**config.mk**
```make
export PLATFORM = ihp-sg13g2
export DESIGN_NAME = icache_fetch_flat
export DESIGN_NICKNAME = d
export VERILOG_FILES = /design/src/rtl/icache_fetch_if.sv /design/src/rtl/icache_fetch.sv /design/src/flat_wrapper.sv
export SDC_FILE = /design/constraint.sdc
export NUM_CORES = 2
export LEC_CHECK = 0
export ABC_AREA = 1
export CORE_UTILIZATION = 45
export CTS_CLUSTER_DIAMETER = 40
export DETAILED_ROUTE_END_ITERATION = 7
export DONT_BUFFER_PORTS = 1
export SLEW_MARGIN = 20
export SYNTH_ARGS = -nofsm -noshare
export SYNTH_HDL_FRONTEND = slang
export SYNTH_SLANG_ARGS = --single-unit
```
**constraint.sdc**
```tcl
create_clock -name clk -period 3.6 [get_ports clk]
set_clock_uncertainty 0.1 [all_clocks]
set_input_delay 0.9 -clock clk [delete_from_list [all_inputs] [get_ports clk]]
set_output_delay 0.9 -clock clk [all_outputs]
set_load 0.05 [all_outputs]
```
**src/rtl/icache_fetch_if.sv**
```systemverilog
// Word-wide instruction memory bus between icache_fetch and the instruction memory.
//   mem_req    : word read request (cache -> memory), held until granted
//   mem_addr   : word-aligned request address (cache -> memory)
//   mem_gnt    : request accepted this cycle (memory -> cache)
//   mem_rvalid : read data valid (memory -> cache)
//   mem_rdata  : read data (memory -> cache)
interface icache_fetch_if;
    logic        mem_req;
    logic [31:0] mem_addr;
    logic        mem_gnt;
    logic        mem_rvalid;
    logic [31:0] mem_rdata;

    modport master (
        output mem_req,
        output mem_addr,
        input  mem_gnt,
        input  mem_rvalid,
        input  mem_rdata
    );

    modport slave (
        input  mem_req,
        input  mem_addr,
        output mem_gnt,
        output mem_rvalid,
        output mem_rdata
    );
endinterface

```
**src/rtl/icache_fetch.sv**
```systemverilog
// Direct-mapped read-only instruction cache for a single-cycle rv32 core.
// Hits return the word combinationally; a miss stalls the core and refills the
// whole line in ascending word order, one outstanding memory request at a time.
//   clk    : clock, all state on the rising edge
//   reset  : synchronous active-low reset
//   pc     : fetch address (bits [1:0] ignored), held by the core while stall=1
//   flush  : invalidate all lines
//   instr  : instruction to the core (NOP while stalled)
//   stall  : 1 = instruction not available
//   mem    : memory bus (master side)
module icache_fetch #(
    parameter int unsigned NLINES     = 16,
    parameter int unsigned LINE_WORDS = 4,
    parameter logic [31:0] NOP        = 32'h00000013
) (
    input  logic          clk,
    input  logic          reset,
    input  logic [31:0]   pc,
    input  logic          flush,
    output logic [31:0]   instr,
    output logic          stall,
    icache_fetch_if.master mem
);

    localparam int unsigned OFF   = $clog2(LINE_WORDS);
    localparam int unsigned IDX   = $clog2(NLINES);
    localparam int unsigned TAGW  = 32 - OFF - IDX - 2;
    localparam int unsigned LINEW = 30 - OFF;  // tag + index of a line base
    localparam logic [OFF-1:0] LAST = OFF'(LINE_WORDS - 1);

    typedef enum logic [1:0] {StIdle, StReq, StWait} state_e;

    state_e             state_q, state_d;
    logic [LINEW-1:0]   line_q, line_d;
    logic [OFF-1:0]     rq_q, rq_d;
    logic [OFF-1:0]     rs_q, rs_d;
    logic               pend_q, pend_d;
    logic [NLINES-1:0]  valid_q, valid_d;

    logic [31:0]        data_q [NLINES*LINE_WORDS];
    logic [TAGW-1:0]    tag_q  [NLINES];

    logic [OFF-1:0]     pc_off;
    logic [IDX-1:0]     pc_idx;
    logic [TAGW-1:0]    pc_tag;
    logic [IDX-1:0]     fill_idx;
    logic [TAGW-1:0]    fill_tag;
    logic               hit, rvalid_ok, wr_en, fill_done;
    logic               unused_pc_bits;

    assign pc_off   = pc[OFF+1:2];
    assign pc_idx   = pc[OFF+IDX+1:OFF+2];
    assign pc_tag   = pc[31:OFF+IDX+2];
    assign fill_idx = line_q[IDX-1:0];
    assign fill_tag = line_q[LINEW-1:IDX];
    assign unused_pc_bits = ^pc[1:0];

    assign hit   = (state_q == StIdle) & valid_q[pc_idx] & (tag_q[pc_idx] == pc_tag);
    assign stall = ~hit | ~reset;
    assign instr = stall ? NOP : data_q[{pc_idx, pc_off}];

    // Reset gating keeps the bus quiet while reset is held, even before the first edge.
    assign mem.mem_req  = (state_q == StReq) & ~pend_q & reset;
    assign mem.mem_addr = reset ? {line_q, rq_q, 2'b00} : 32'h0;

    // Responses only count while a request is outstanding; stale ones after reset are dropped.
    assign rvalid_ok = (state_q != StIdle) & pend_q & mem.mem_rvalid;
    assign wr_en     = rvalid_ok & reset;
    assign fill_done = wr_en & (rs_q == LAST);

    always_comb begin
        state_d = state_q;
        line_d  = line_q;
        rq_d    = rq_q;
        rs_d    = rs_q;
        pend_d  = pend_q;
        // Flush first so a coinciding line completion still ends valid.
        valid_d = flush ? '0 : valid_q;

        unique case (state_q)
            StIdle: begin
                if (!hit) begin
                    line_d  = pc[31:OFF+2];
                    rq_d    = '0;
                    rs_d    = '0;
                    pend_d  = 1'b0;
                    state_d = StReq;
                end
            end
            StReq: begin
                if (mem.mem_req && mem.mem_gnt) begin
                    rq_d   = rq_q + OFF'(1);
                    pend_d = 1'b1;
                    if (rq_q == LAST) begin
                        state_d = StWait;
                    end
                end
            end
            StWait: ;
            default: state_d = StIdle;
        endcase

        // A grant needs pend=0 and a response needs pend=1, so these never collide.
        if (rvalid_ok) begin
            rs_d   = rs_q + OFF'(1);
            pend_d = 1'b0;
            if (rs_q == LAST) begin
                valid_d[fill_idx] = 1'b1;
                state_d           = StIdle;
            end
        end
    end

    always_ff @(posedge clk) begin
        if (!reset) begin
            state_q <= StIdle;
            line_q  <= '0;
            rq_q    <= '0;
            rs_q    <= '0;
            pend_q  <= 1'b0;
            valid_q <= '0;
        end else begin
            state_q <= state_d;
            line_q  <= line_d;
            rq_q    <= rq_d;
            rs_q    <= rs_d;
            pend_q  <= pend_d;
            valid_q <= valid_d;
        end
    end

    // Data and tag arrays carry no reset; the valid bits guard them.
    always_ff @(posedge clk) begin
        if (wr_en) begin
            data_q[{fill_idx, rs_q}] <= mem.mem_rdata;
        end
        if (fill_done) begin
            tag_q[fill_idx] <= fill_tag;
        end
    end

endmodule

```
**src/flat_wrapper.sv**
```systemverilog
// flat-port wrapper written by rule: the top's interface ports become plain ports
module icache_fetch_flat 
#(
    parameter int unsigned NLINES     = 16,
    parameter int unsigned LINE_WORDS = 4,
    parameter logic [31:0] NOP        = 32'h00000013
)
  (clk, reset, pc, flush, instr, stall, mem_mem_req, mem_mem_addr, mem_mem_gnt, mem_mem_rvalid, mem_mem_rdata);
  icache_fetch_if mem_i ();
  input  logic clk;
  input  logic reset;
  input  logic [31:0] pc;
  input  logic flush;
  output logic [31:0] instr;
  output logic stall;
  output wire logic [$bits(mem_i.mem_req)-1:0] mem_mem_req;
  output wire logic [$bits(mem_i.mem_addr)-1:0] mem_mem_addr;
  input wire logic [$bits(mem_i.mem_gnt)-1:0] mem_mem_gnt;
  input wire logic [$bits(mem_i.mem_rvalid)-1:0] mem_mem_rvalid;
  input wire logic [$bits(mem_i.mem_rdata)-1:0] mem_mem_rdata;
  assign mem_mem_req = mem_i.mem_req;
  assign mem_mem_addr = mem_i.mem_addr;
  assign mem_i.mem_gnt = mem_mem_gnt;
  assign mem_i.mem_rvalid = mem_mem_rvalid;
  assign mem_i.mem_rdata = mem_mem_rdata;
  icache_fetch #(.NLINES(NLINES), .LINE_WORDS(LINE_WORDS), .NOP(NOP)) u_core (.clk(clk), .reset(reset), .pc(pc), .flush(flush), .instr(instr), .stall(stall), .mem(mem_i));
endmodule
```
**ihp-sg13g2_excerpts/config.mk**
```make
# Some lines of ihp-sg13g2/config.mk
# The design's config.mk overrides what is set with ?=.
export DONT_USE_CELLS += \
sg13g2_lgcp_1 \
sg13g2_sighold \
sg13g2_slgcp_1 \
sg13g2_dfrbp_2
export MIN_ROUTING_LAYER    ?= Metal2
export MAX_ROUTING_LAYER    ?= Metal5
```
**ihp-sg13g2_excerpts/tech.lef**
```lef
# Some lines of ihp-sg13g2/lef/sg13g2_tech.lef
LAYER Metal1
  TYPE ROUTING ;
  DIRECTION HORIZONTAL ;
  PITCH 0.42 ;
  WIDTH 0.16 ;
END Metal1
LAYER Metal2
  TYPE ROUTING ;
  DIRECTION VERTICAL ;
  PITCH 0.48 ;
  WIDTH 0.20 ;
END Metal2
LAYER Metal3
  TYPE ROUTING ;
  DIRECTION HORIZONTAL ;
  PITCH 0.42 ;
  WIDTH 0.20 ;
END Metal3
LAYER Metal4
  TYPE ROUTING ;
  DIRECTION VERTICAL ;
  PITCH 0.48 ;
  WIDTH 0.20 ;
END Metal4
LAYER Metal5
  TYPE ROUTING ;
  DIRECTION HORIZONTAL ;
  PITCH 0.42 ;
  WIDTH 0.20 ;
END Metal5
# Some lines of ihp-sg13g2/lef/sg13g2_stdcell.lef
SITE CoreSite
  CLASS CORE ;
  SIZE 0.48 BY 3.78 ;
END CoreSite
```
**ihp-sg13g2_excerpts/setRC.tcl**
```tcl
# Some lines of ihp-sg13g2/setRC.tcl
# Resistance in kohm and capacitance in pF, per um of wire. Final timing uses extracted values instead.
set_layer_rc -layer Metal2 -resistance 2.53519E-03 -capacitance 1.69121E-04
set_layer_rc -layer Metal3 -resistance 1.54329E-03 -capacitance 1.82832E-04
set_layer_rc -layer Metal4 -resistance 6.31424E-04 -capacitance 1.66454E-04
set_layer_rc -layer Metal5 -resistance 6.84051E-04 -capacitance 8.57431E-05
set_wire_rc -signal -resistance 2.07259E-03 -capacitance 1.73072E-04
set_wire_rc -clock -resistance 2.48603E-03 -capacitance 1.44812E-04
```
**ihp-sg13g2_excerpts/cells.lib**
```liberty
/* Excerpt of the cell library that the flow read, with its values unchanged. It holds, for a
   selection of cell families, the type with the most total area after synthesis. It also covers
   part of the worst setup path after synthesis. Delay tables are given for some arcs of that path,
   cut to the rows and columns near its slews and loads. Of an arc's conditions, only those that set
   its delay on the path are kept. Everything else is left out. */
/* ihp-sg13g2/lib/sg13g2_stdcell_typ_1p20V_25C.lib */
library (sg13g2_stdcell_typ_1p20V_25C) {
  delay_model : table_lookup;
  capacitive_load_unit (1,pf);
  leakage_power_unit : "1pW";
  time_unit : "1ns";
  voltage_unit : "1V";
  input_threshold_pct_fall : 50;
  input_threshold_pct_rise : 50;
  nom_temperature : 25;
  nom_voltage : 1.2;
  output_threshold_pct_fall : 50;
  output_threshold_pct_rise : 50;
  slew_lower_threshold_pct_fall : 20;
  slew_lower_threshold_pct_rise : 20;
  slew_upper_threshold_pct_fall : 80;
  slew_upper_threshold_pct_rise : 80;
  operating_conditions (sg13g2_stdcell_typ_1p20V_25C) {
    process : 1;
    temperature : 25;
    voltage : 1.2;
  }
  lu_table_template (TIMING_DELAY_7x7ds1) {
    variable_1 : input_net_transition;
    variable_2 : total_output_net_capacitance;
  }
  cell (sg13g2_a21oi_1) {
    area : 9.072;
    cell_leakage_power : 114.477;
    pin (Y) {
      direction : "output";
      function : "!((A1*A2)+B1)";
    }
    pin (A1) {
      direction : "input";
      capacitance : 0.00301392;
    }
    pin (A2) {
      direction : "input";
      capacitance : 0.00304949;
    }
    pin (B1) {
      direction : "input";
      capacitance : 0.00287829;
    }
  }
  cell (sg13g2_and2_1) {
    area : 9.072;
    pin (X) {
      direction : "output";
      function : "(A*B)";
      timing () {
        related_pin : "A";
        timing_sense : positive_unate;
        timing_type : combinational;
        cell_rise (TIMING_DELAY_7x7ds1) {
          index_1 ("0.0186, 0.0966");
          index_2 ("0.001, 0.0234");
          values ( \
            "0.0662975, 0.135082", \
            "0.0984872, 0.168245" \
          );
        }
      }
    }
    pin (A) {
      direction : "input";
      capacitance : 0.00254256;
    }
    pin (B) {
      direction : "input";
      capacitance : 0.00253612;
    }
  }
  cell (sg13g2_buf_1) {
    area : 7.2576;
    pin (X) {
      direction : "output";
      function : "A";
      timing () {
        related_pin : "A";
        timing_sense : positive_unate;
        timing_type : combinational;
        cell_rise (TIMING_DELAY_7x7ds1) {
          index_1 ("0.0186, 0.0966");
          index_2 ("0.001, 0.0234");
          values ( \
            "0.0497009, 0.115315", \
            "0.0829743, 0.149228" \
          );
        }
      }
    }
    pin (A) {
      direction : "input";
      capacitance : 0.00226339;
    }
  }
  cell (sg13g2_buf_2) {
    area : 9.072;
    cell_leakage_power : 181.545;
    pin (X) {
      direction : "output";
      function : "A";
    }
    pin (A) {
      direction : "input";
      capacitance : 0.00261926;
    }
  }
  cell (sg13g2_buf_8) {
    area : 23.5872;
    pin (X) {
      direction : "output";
      function : "A";
      timing () {
        related_pin : "A";
        timing_sense : positive_unate;
        timing_type : combinational;
        cell_fall (TIMING_DELAY_7x7ds1) {
          index_1 ("0.0186, 0.0966, 0.174");
          index_2 ("0.001, 0.1872");
          values ( \
            "0.0630408, 0.128584", \
            "0.100198, 0.166951", \
            "0.124937, 0.193854" \
          );
        }
      }
    }
    pin (A) {
      direction : "input";
      capacitance : 0.00856578;
    }
  }
  cell (sg13g2_dfrbpq_1) {
    area : 48.9888;
    cell_leakage_power : 510.516;
    pin (Q) {
      direction : "output";
      function : "IQ";
    }
    pin (CLK) {
      direction : "input";
      capacitance : 0.00276968;
    }
    pin (D) {
      direction : "input";
      capacitance : 0.00141962;
    }
    pin (RESET_B) {
      direction : "input";
      capacitance : 0.00508666;
    }
    ff (IQ,IQN) {
      clear : "RESET_B'";
      clocked_on : "CLK";
      next_state : "D";
    }
  }
  cell (sg13g2_inv_4) {
    area : 10.8864;
    pin (Y) {
      direction : "output";
      function : "!(A)";
      timing () {
        related_pin : "A";
        timing_sense : negative_unate;
        timing_type : combinational;
        cell_fall (TIMING_DELAY_7x7ds1) {
          index_1 ("0.0186, 0.0966");
          index_2 ("0.001, 0.0936");
          values ( \
            "0.0162646, 0.0721143", \
            "0.0319803, 0.117677" \
          );
        }
      }
    }
    pin (A) {
      direction : "input";
      capacitance : 0.0112211;
    }
  }
  cell (sg13g2_nand2_1) {
    area : 7.2576;
    cell_leakage_power : 81.2456;
    pin (Y) {
      direction : "output";
      function : "!(A*B)";
    }
    pin (A) {
      direction : "input";
      capacitance : 0.00288593;
    }
    pin (B) {
      direction : "input";
      capacitance : 0.00297812;
    }
  }
  cell (sg13g2_nand3_1) {
    area : 9.072;
    pin (Y) {
      direction : "output";
      function : "!(A*B*C)";
      timing () {
        related_pin : "C";
        timing_sense : negative_unate;
        timing_type : combinational;
        cell_rise (TIMING_DELAY_7x7ds1) {
          index_1 ("0.0186, 0.0966");
          index_2 ("0.001, 0.0234, 0.039");
          values ( \
            "0.0313866, 0.0958941, 0.139441", \
            "0.0617536, 0.139592, 0.184045" \
          );
        }
      }
    }
    pin (A) {
      direction : "input";
      capacitance : 0.00287977;
    }
    pin (B) {
      direction : "input";
      capacitance : 0.00300949;
    }
    pin (C) {
      direction : "input";
      capacitance : 0.00297917;
    }
  }
  cell (sg13g2_nor3_2) {
    area : 16.3296;
    pin (Y) {
      direction : "output";
      function : "!(A+B+C)";
      timing () {
        related_pin : "B";
        timing_sense : negative_unate;
        timing_type : combinational;
        cell_rise (TIMING_DELAY_7x7ds1) {
          index_1 ("0.0186, 0.0966, 0.174");
          index_2 ("0.001, 0.0468, 0.078");
          values ( \
            "0.0646975, 0.269395, 0.406645", \
            "0.0892436, 0.298488, 0.43628", \
            "0.103805, 0.324675, 0.46273" \
          );
        }
      }
    }
    pin (A) {
      direction : "input";
      capacitance : 0.00575969;
    }
    pin (B) {
      direction : "input";
      capacitance : 0.0057518;
    }
    pin (C) {
      direction : "input";
      capacitance : 0.00557185;
    }
  }
  cell (sg13g2_o21ai_1) {
    area : 9.072;
    cell_leakage_power : 126.64;
    pin (Y) {
      direction : "output";
      function : "!((A1+A2)*B1)";
    }
    pin (A1) {
      direction : "input";
      capacitance : 0.00337155;
    }
    pin (A2) {
      direction : "input";
      capacitance : 0.0033406;
    }
    pin (B1) {
      direction : "input";
      capacitance : 0.00320963;
    }
  }
  cell (sg13g2_xnor2_1) {
    area : 14.5152;
    pin (Y) {
      direction : "output";
      function : "!(A^B)";
      timing () {
        related_pin : "B";
        timing_sense : positive_unate;
        timing_type : combinational;
        when : "A";
        cell_fall (TIMING_DELAY_7x7ds1) {
          index_1 ("0.0186, 0.0966");
          index_2 ("0.001, 0.0234, 0.039");
          values ( \
            "0.0719399, 0.16319, 0.226812", \
            "0.103958, 0.197621, 0.261463" \
          );
        }
      }
    }
    pin (A) {
      direction : "input";
      capacitance : 0.00562179;
    }
    pin (B) {
      direction : "input";
      capacitance : 0.00508831;
    }
  }
}
```
== Cells and area after synthesis, for the excerpt's cell types ==
Cells by type
  dfrbpq_1: count 2483, area of all instances 121639.2 µm²
  o21ai_1: count 3113, area of all instances 28241.1 µm²
  nand2_1: count 3262, area of all instances 23674.3 µm²
  a21oi_1: count 956, area of all instances 8672.8 µm²
  nand3_1: count 953, area of all instances 8645.6 µm²
  buf_2: count 566, area of all instances 5134.8 µm²
  buf_1: count 489, area of all instances 3549.0 µm²
  buf_8: count 69, area of all instances 1627.5 µm²
  nor3_2: count 30, area of all instances 489.9 µm²
  and2_1: count 21, area of all instances 190.5 µm²
  xnor2_1: count 4, area of all instances 58.1 µm²
  inv_4: count 2, area of all instances 21.8 µm²
  other types (26): count 2033, area of all instances 19970.2 µm²
  total: count 13981, area of all instances 221914.7 µm²

== Slew, load and delay along the worst setup path after synthesis ==
No wires, ideal clock.
Launch
  path type: input to output
  input arrival: 0.9000 ns
Arc by arc
  buf_8: pins A to X, edges rise to rise, input transition 0.0000 ns, load 0.0375 pF, arc delay 0.0611 ns, arrival at the output 0.9611 ns
  inv_4: pins A to Y, edges rise to fall, input transition 0.0312 ns, load 0.0168 pF, arc delay 0.0291 ns, arrival at the output 0.9902 ns
  buf_16: pins A to X, edges fall to fall, input transition 0.0211 ns, load 0.0588 pF, arc delay 0.0746 ns, arrival at the output 1.0648 ns
  buf_16: pins A to X, edges fall to fall, input transition 0.0270 ns, load 0.0704 pF, arc delay 0.0795 ns, arrival at the output 1.1443 ns
  buf_16: pins A to X, edges fall to fall, input transition 0.0293 ns, load 0.0341 pF, arc delay 0.0741 ns, arrival at the output 1.2184 ns
  buf_8: pins A to X, edges fall to fall, input transition 0.0227 ns, load 0.0340 pF, arc delay 0.0766 ns, arrival at the output 1.2950 ns
  nand3_1: pins C to Y, edges fall to rise, input transition 0.0284 ns, load 0.0031 pF, arc delay 0.0414 ns, arrival at the output 1.3364 ns
  nand3_1: pins B to Y, edges rise to fall, input transition 0.0343 ns, load 0.0029 pF, arc delay 0.0702 ns, arrival at the output 1.4066 ns
  nand3_1: pins B to Y, edges fall to rise, input transition 0.0515 ns, load 0.0031 pF, arc delay 0.0477 ns, arrival at the output 1.4543 ns
  nand2_1: pins B to Y, edges rise to fall, input transition 0.0397 ns, load 0.0051 pF, arc delay 0.0592 ns, arrival at the output 1.5135 ns
  xnor2_1: pins B to Y, edges fall to fall, input transition 0.0444 ns, load 0.0059 pF, arc delay 0.1027 ns, arrival at the output 1.6163 ns
  nor2_1: pins A to Y, edges fall to rise, input transition 0.0561 ns, load 0.0029 pF, arc delay 0.0648 ns, arrival at the output 1.6811 ns
  nand3_1: pins A to Y, edges rise to fall, input transition 0.0467 ns, load 0.0058 pF, arc delay 0.0829 ns, arrival at the output 1.7640 ns
  nor3_2: pins B to Y, edges fall to rise, input transition 0.0758 ns, load 0.0055 pF, arc delay 0.1030 ns, arrival at the output 1.8670 ns
  and2_1: pins A to X, edges rise to rise, input transition 0.0790 ns, load 0.0023 pF, arc delay 0.0952 ns, arrival at the output 1.9622 ns
  buf_1: pins A to X, edges rise to rise, input transition 0.0257 ns, load 0.0088 pF, arc delay 0.0754 ns, arrival at the output 2.0376 ns
  nand3_1: pins A to Y, edges rise to fall, input transition 0.0458 ns, load 0.0500 pF, arc delay 0.3519 ns, arrival at the output 2.3895 ns
At the end point
  arrival: 2.3895 ns
  data required time: 2.6000 ns
  path slack: 0.2105 ns

==> results.sh <==
export IMPL_endpoint_kind="output pin"
export IMPL_vias_per_cell=5.89
export IMPL_finalCriticalPeriod_ps=4360
export IMPL_drtIter0Drc=6708
export IMPL_drv_fanout=12
export IMPL_wl_um=560000
export IMPL_crit_cells=26
export IMPL_num_tap_cells=0
export IMPL_drc_errors=0
export IMPL_fin_cells=18359
export IMPL_r2r_end="u_core.data_q[31][17]"
export IMPL_ys_seq_area_share_pct=54.8
export IMPL_grtUsageTotal_pct=12.7
export IMPL_violations="max-fanout violations, negative setup slack"
export IMPL_synth_seq_cells=2483
export IMPL_post_route_util_pct=57.8
export IMPL_ant_nets=0
export IMPL_slowest_stage="nand3_1"
export IMPL_synth_main_ff_cell="dfrbpq_1"
export IMPL_gp_congestion=0.513
export IMPL_port_buffers=0
export IMPL_cts_clk_slew_worst_paths_ps=20
export IMPL_tightest_slew_ps=780
export IMPL_clkLatencyLatePin_ps=500
export IMPL_coreArea_um2=491000
export IMPL_cts_sinks=2483
export IMPL_period_share_pct=121
export IMPL_power_frac_comb_pct=3.8
export IMPL_cts_tree="built"
export IMPL_start_util_pct=45.2
export IMPL_synth_distinct_cells=38
export IMPL_layout_drive_gt1_share_pct=10.4
export IMPL_avgRoutedWirePerCell_um=30.5
export IMPL_hold_viol_final=0
export IMPL_pwr_share_seq_pct=46.6
export IMPL_hpwl_um=409000
export IMPL_rrSetupSlack_ps=640
export IMPL_setup_ws_ps=-760
export IMPL_max_slew_margin_pct=68.9
export IMPL_grt_pass1_wl_um=808000
export IMPL_critPathRequiredTime_ps=2600
export IMPL_hp_class="flip-flop to flip-flop"
export IMPL_p_leak_nw=14900
export IMPL_path_delay_family="buffers and inverters"
export IMPL_crit_fanout=128
export IMPL_internal_power_mw=67.1
export IMPL_htree_levels=7
export IMPL_outcome="complete, but fails checks"
export IMPL_reg2reg_depth=9
export IMPL_area_growth_pct=27.7
export IMPL_synth_comb_area_leader="simple AND/OR/NAND/NOR gates"
export IMPL_max_freq_mhz=229
export IMPL_synth_warnings=1
export IMPL_reg2reg_from="u_core.state_q[1]"
export IMPL_antenna_found_initial=14
export IMPL_critPathArrivalTime_ps=3360
export IMPL_ir_drop_mv=14.6
export IMPL_dpl_cell_count=17315
export IMPL_placed_area_um2=245000
export IMPL_dieArea_um2=544000
export IMPL_grt_pass1_vias=105115
export IMPL_slowest_delay_ps=220
export IMPL_die_w_um=737
export IMPL_synthSimpleGateAreaFrac_pct=18.3
export IMPL_design_area_um2=283000
export IMPL_start_kind="input port"
export IMPL_power_share_switching_pct=16.9
export IMPL_finalSetupViolCount=33
export IMPL_synth_compound_area_share_pct=17.9
export IMPL_maxCapViolations=0
export IMPL_finalMaxSlewViolations=0
export IMPL_clock_path_buffers=4
export IMPL_path_buf_inv=19
export IMPL_synth_cells=13981
export IMPL_startpoint="pc[4]"
export IMPL_via_count=108076
export IMPL_ios=135
export IMPL_powerDensity_nw_per_um2=285
export IMPL_cts_root_buf="buf_16"
export IMPL_syn_area_um2=222000
export IMPL_pwr_share_clk_pct=49.6
export IMPL_grt_max_degree=231
export IMPL_rows=185
export IMPL_fillerInstances=25877
export IMPL_grt_overflow_total=0
export IMPL_rsz0062_at_grt="true"
export IMPL_first_pass_iters=5
export IMPL_syn_area_per_cell_um2=15.9
export IMPL_cp_common_cell="buf_16"
export IMPL_crit_end="instr[14]"
export IMPL_fp_dieH_um=737
export IMPL_numCtsBuffers=640
export IMPL_muxShareOfSynthArea_pct=0.0736
export IMPL_synth_xor_xnor_area_share_pct=0.0262
export IMPL_path_class="input port to output pin"
export IMPL_switchingPower_mw=13.6
export IMPL_tns_ps=-17150
export IMPL_preCtsSetupSlack_ps=-2860
export IMPL_nets=18081
[cell families (layout without fill, tap and decap cells)]
group           Yosys count  count (layout)
other cells               2            2492
simple gates           5115            5115
mux                       9               9
flops                  2483            2483
buf+inv                2090            3978
xor+xnor                  4               4
compound gates         4278            4278
[cells in the final DEF, fill, tap and decap left out, types with 108 or more instances in the layout]
master | netlist | final
dfrbpq_1 | 2483 | 2483
buf_1 | 489 | 1524
inv_1 | 644 | 752
a221oi_1 | 108 | 108
buf_2 | 566 | 333
nand3_1 | 953 | 953
nand2_1 | 3262 | 3242
buf_8 | 69 | 264
buf_16 | 37 | 747
o21ai_1 | 3113 | 3113
buf_4 | 278 | 214
nor2_1 | 208 | 201
a21oi_1 | 956 | 916
nand2b_1 | 400 | 400
tiehi | 1 | 2483
[worst min-delay path by stage]
stage	cells after the start	slack, ps	to	from
2_1_floorplan	2	170	u_core.tag_q[2][23]	u_core.tag_q[2][23]
3_3_place_gp	2	170	u_core.data_q[3][4]	u_core.data_q[3][4]
3_5_place_dp	2	180	u_core.tag_q[3][23]	u_core.tag_q[3][23]
4_1_cts	2	180	u_core.pend_q	reset
5_1_grt	2	180	u_core.pend_q	reset
6_report	2	180	u_core.data_q[49][8]	u_core.data_q[49][8]
[what timing repair did]
item / in CTS / in global routing
pin swaps: 56 / 123
endpoints found under the setup margin: 62 / 33
gates resized for setup: 347 / 276
setup buffers: 25 / 44
cloned: 0 / 1
hold buffers: 0 / 0
[cell usage after synthesis (all sizes together) (46+ instances only)]
| master | count | share of area [%] |
|---|---|---|
| o21ai | 3113 | 13 |
| nand3 | 953 | 3.9 |
| dfrbpq | 2483 | 55 |
| nor3 | 109 | 0.54 |
| a221oi | 108 | 0.71 |
| inv | 649 | 1.6 |
| buf | 1439 | 7.2 |
| nor2 | 252 | 0.90 |
| nand2 | 3288 | 11 |
| nand3b | 46 | 0.26 |
| a21oi | 958 | 3.9 |
| a21o | 75 | 0.43 |
| nand2b | 402 | 1.6 |
[stage by stage]
step	hold WS (ps)	power [mW]
finish	182	80.8
floorplan	165	39.8
global route	181	82.3
detailed placement	178	40.6
CTS	181	80.5
global placement	174	40.6
[power by group through the flow]
stage / clock network (mW) / logic [mW] / registers [mW]
after floorplan: 0 / 1.93 / 37.8
after CTS: 40.0 / 2.89 / 37.6
after global routing: 41.3 / 3.43 / 37.6
final: 40.1 / 3.11 / 37.6
after global placement: 0 / 2.72 / 37.9
after detailed placement: 0 / 2.75 / 37.9
[tightest hold or removal path, stage by stage, from the launching register on]
cell      delay, ps
dfrbpq_1        170
nand2_1          40
o21ai_1          40
[layout make-up]
type,instances,area (um^2),area share [%]
clock buffer,735,31900,11.2
antenna,7,38.1,0.0134
clock inverter,247,1780,0.627
timing repair buffer,2347,25400,8.97
inverter,649,3580,1.26
tie,2485,18000,6.36
sequential,2483,122000,42.9
multi-input combinational,9406,81100,28.6
[routing by layer]
| metal | wire, um | global-route usage [%] | up-vias |
|---|---|---|---|
| Metal1 | - | - | 54544 |
| Metal4 | 27900 | 0.410 | 62 |
| Metal5 | 728 | 0.00556 | - |
| Metal2 | 272000 | 29.2 | 50094 |
| Metal3 | 259000 | 21.6 | 3376 |
[sequential cells by signal, summed over array words and instances, names as in the netlist]
name	flops
u_core.rq_q	2
u_core.state_q	2
u_core.valid_q	16
u_core.rs_q	2
u_core.line_q	28
u_core.tag_q	384
u_core.pend_q	1
u_core.data_q	2048
Power figures use the tool's default switching activity.
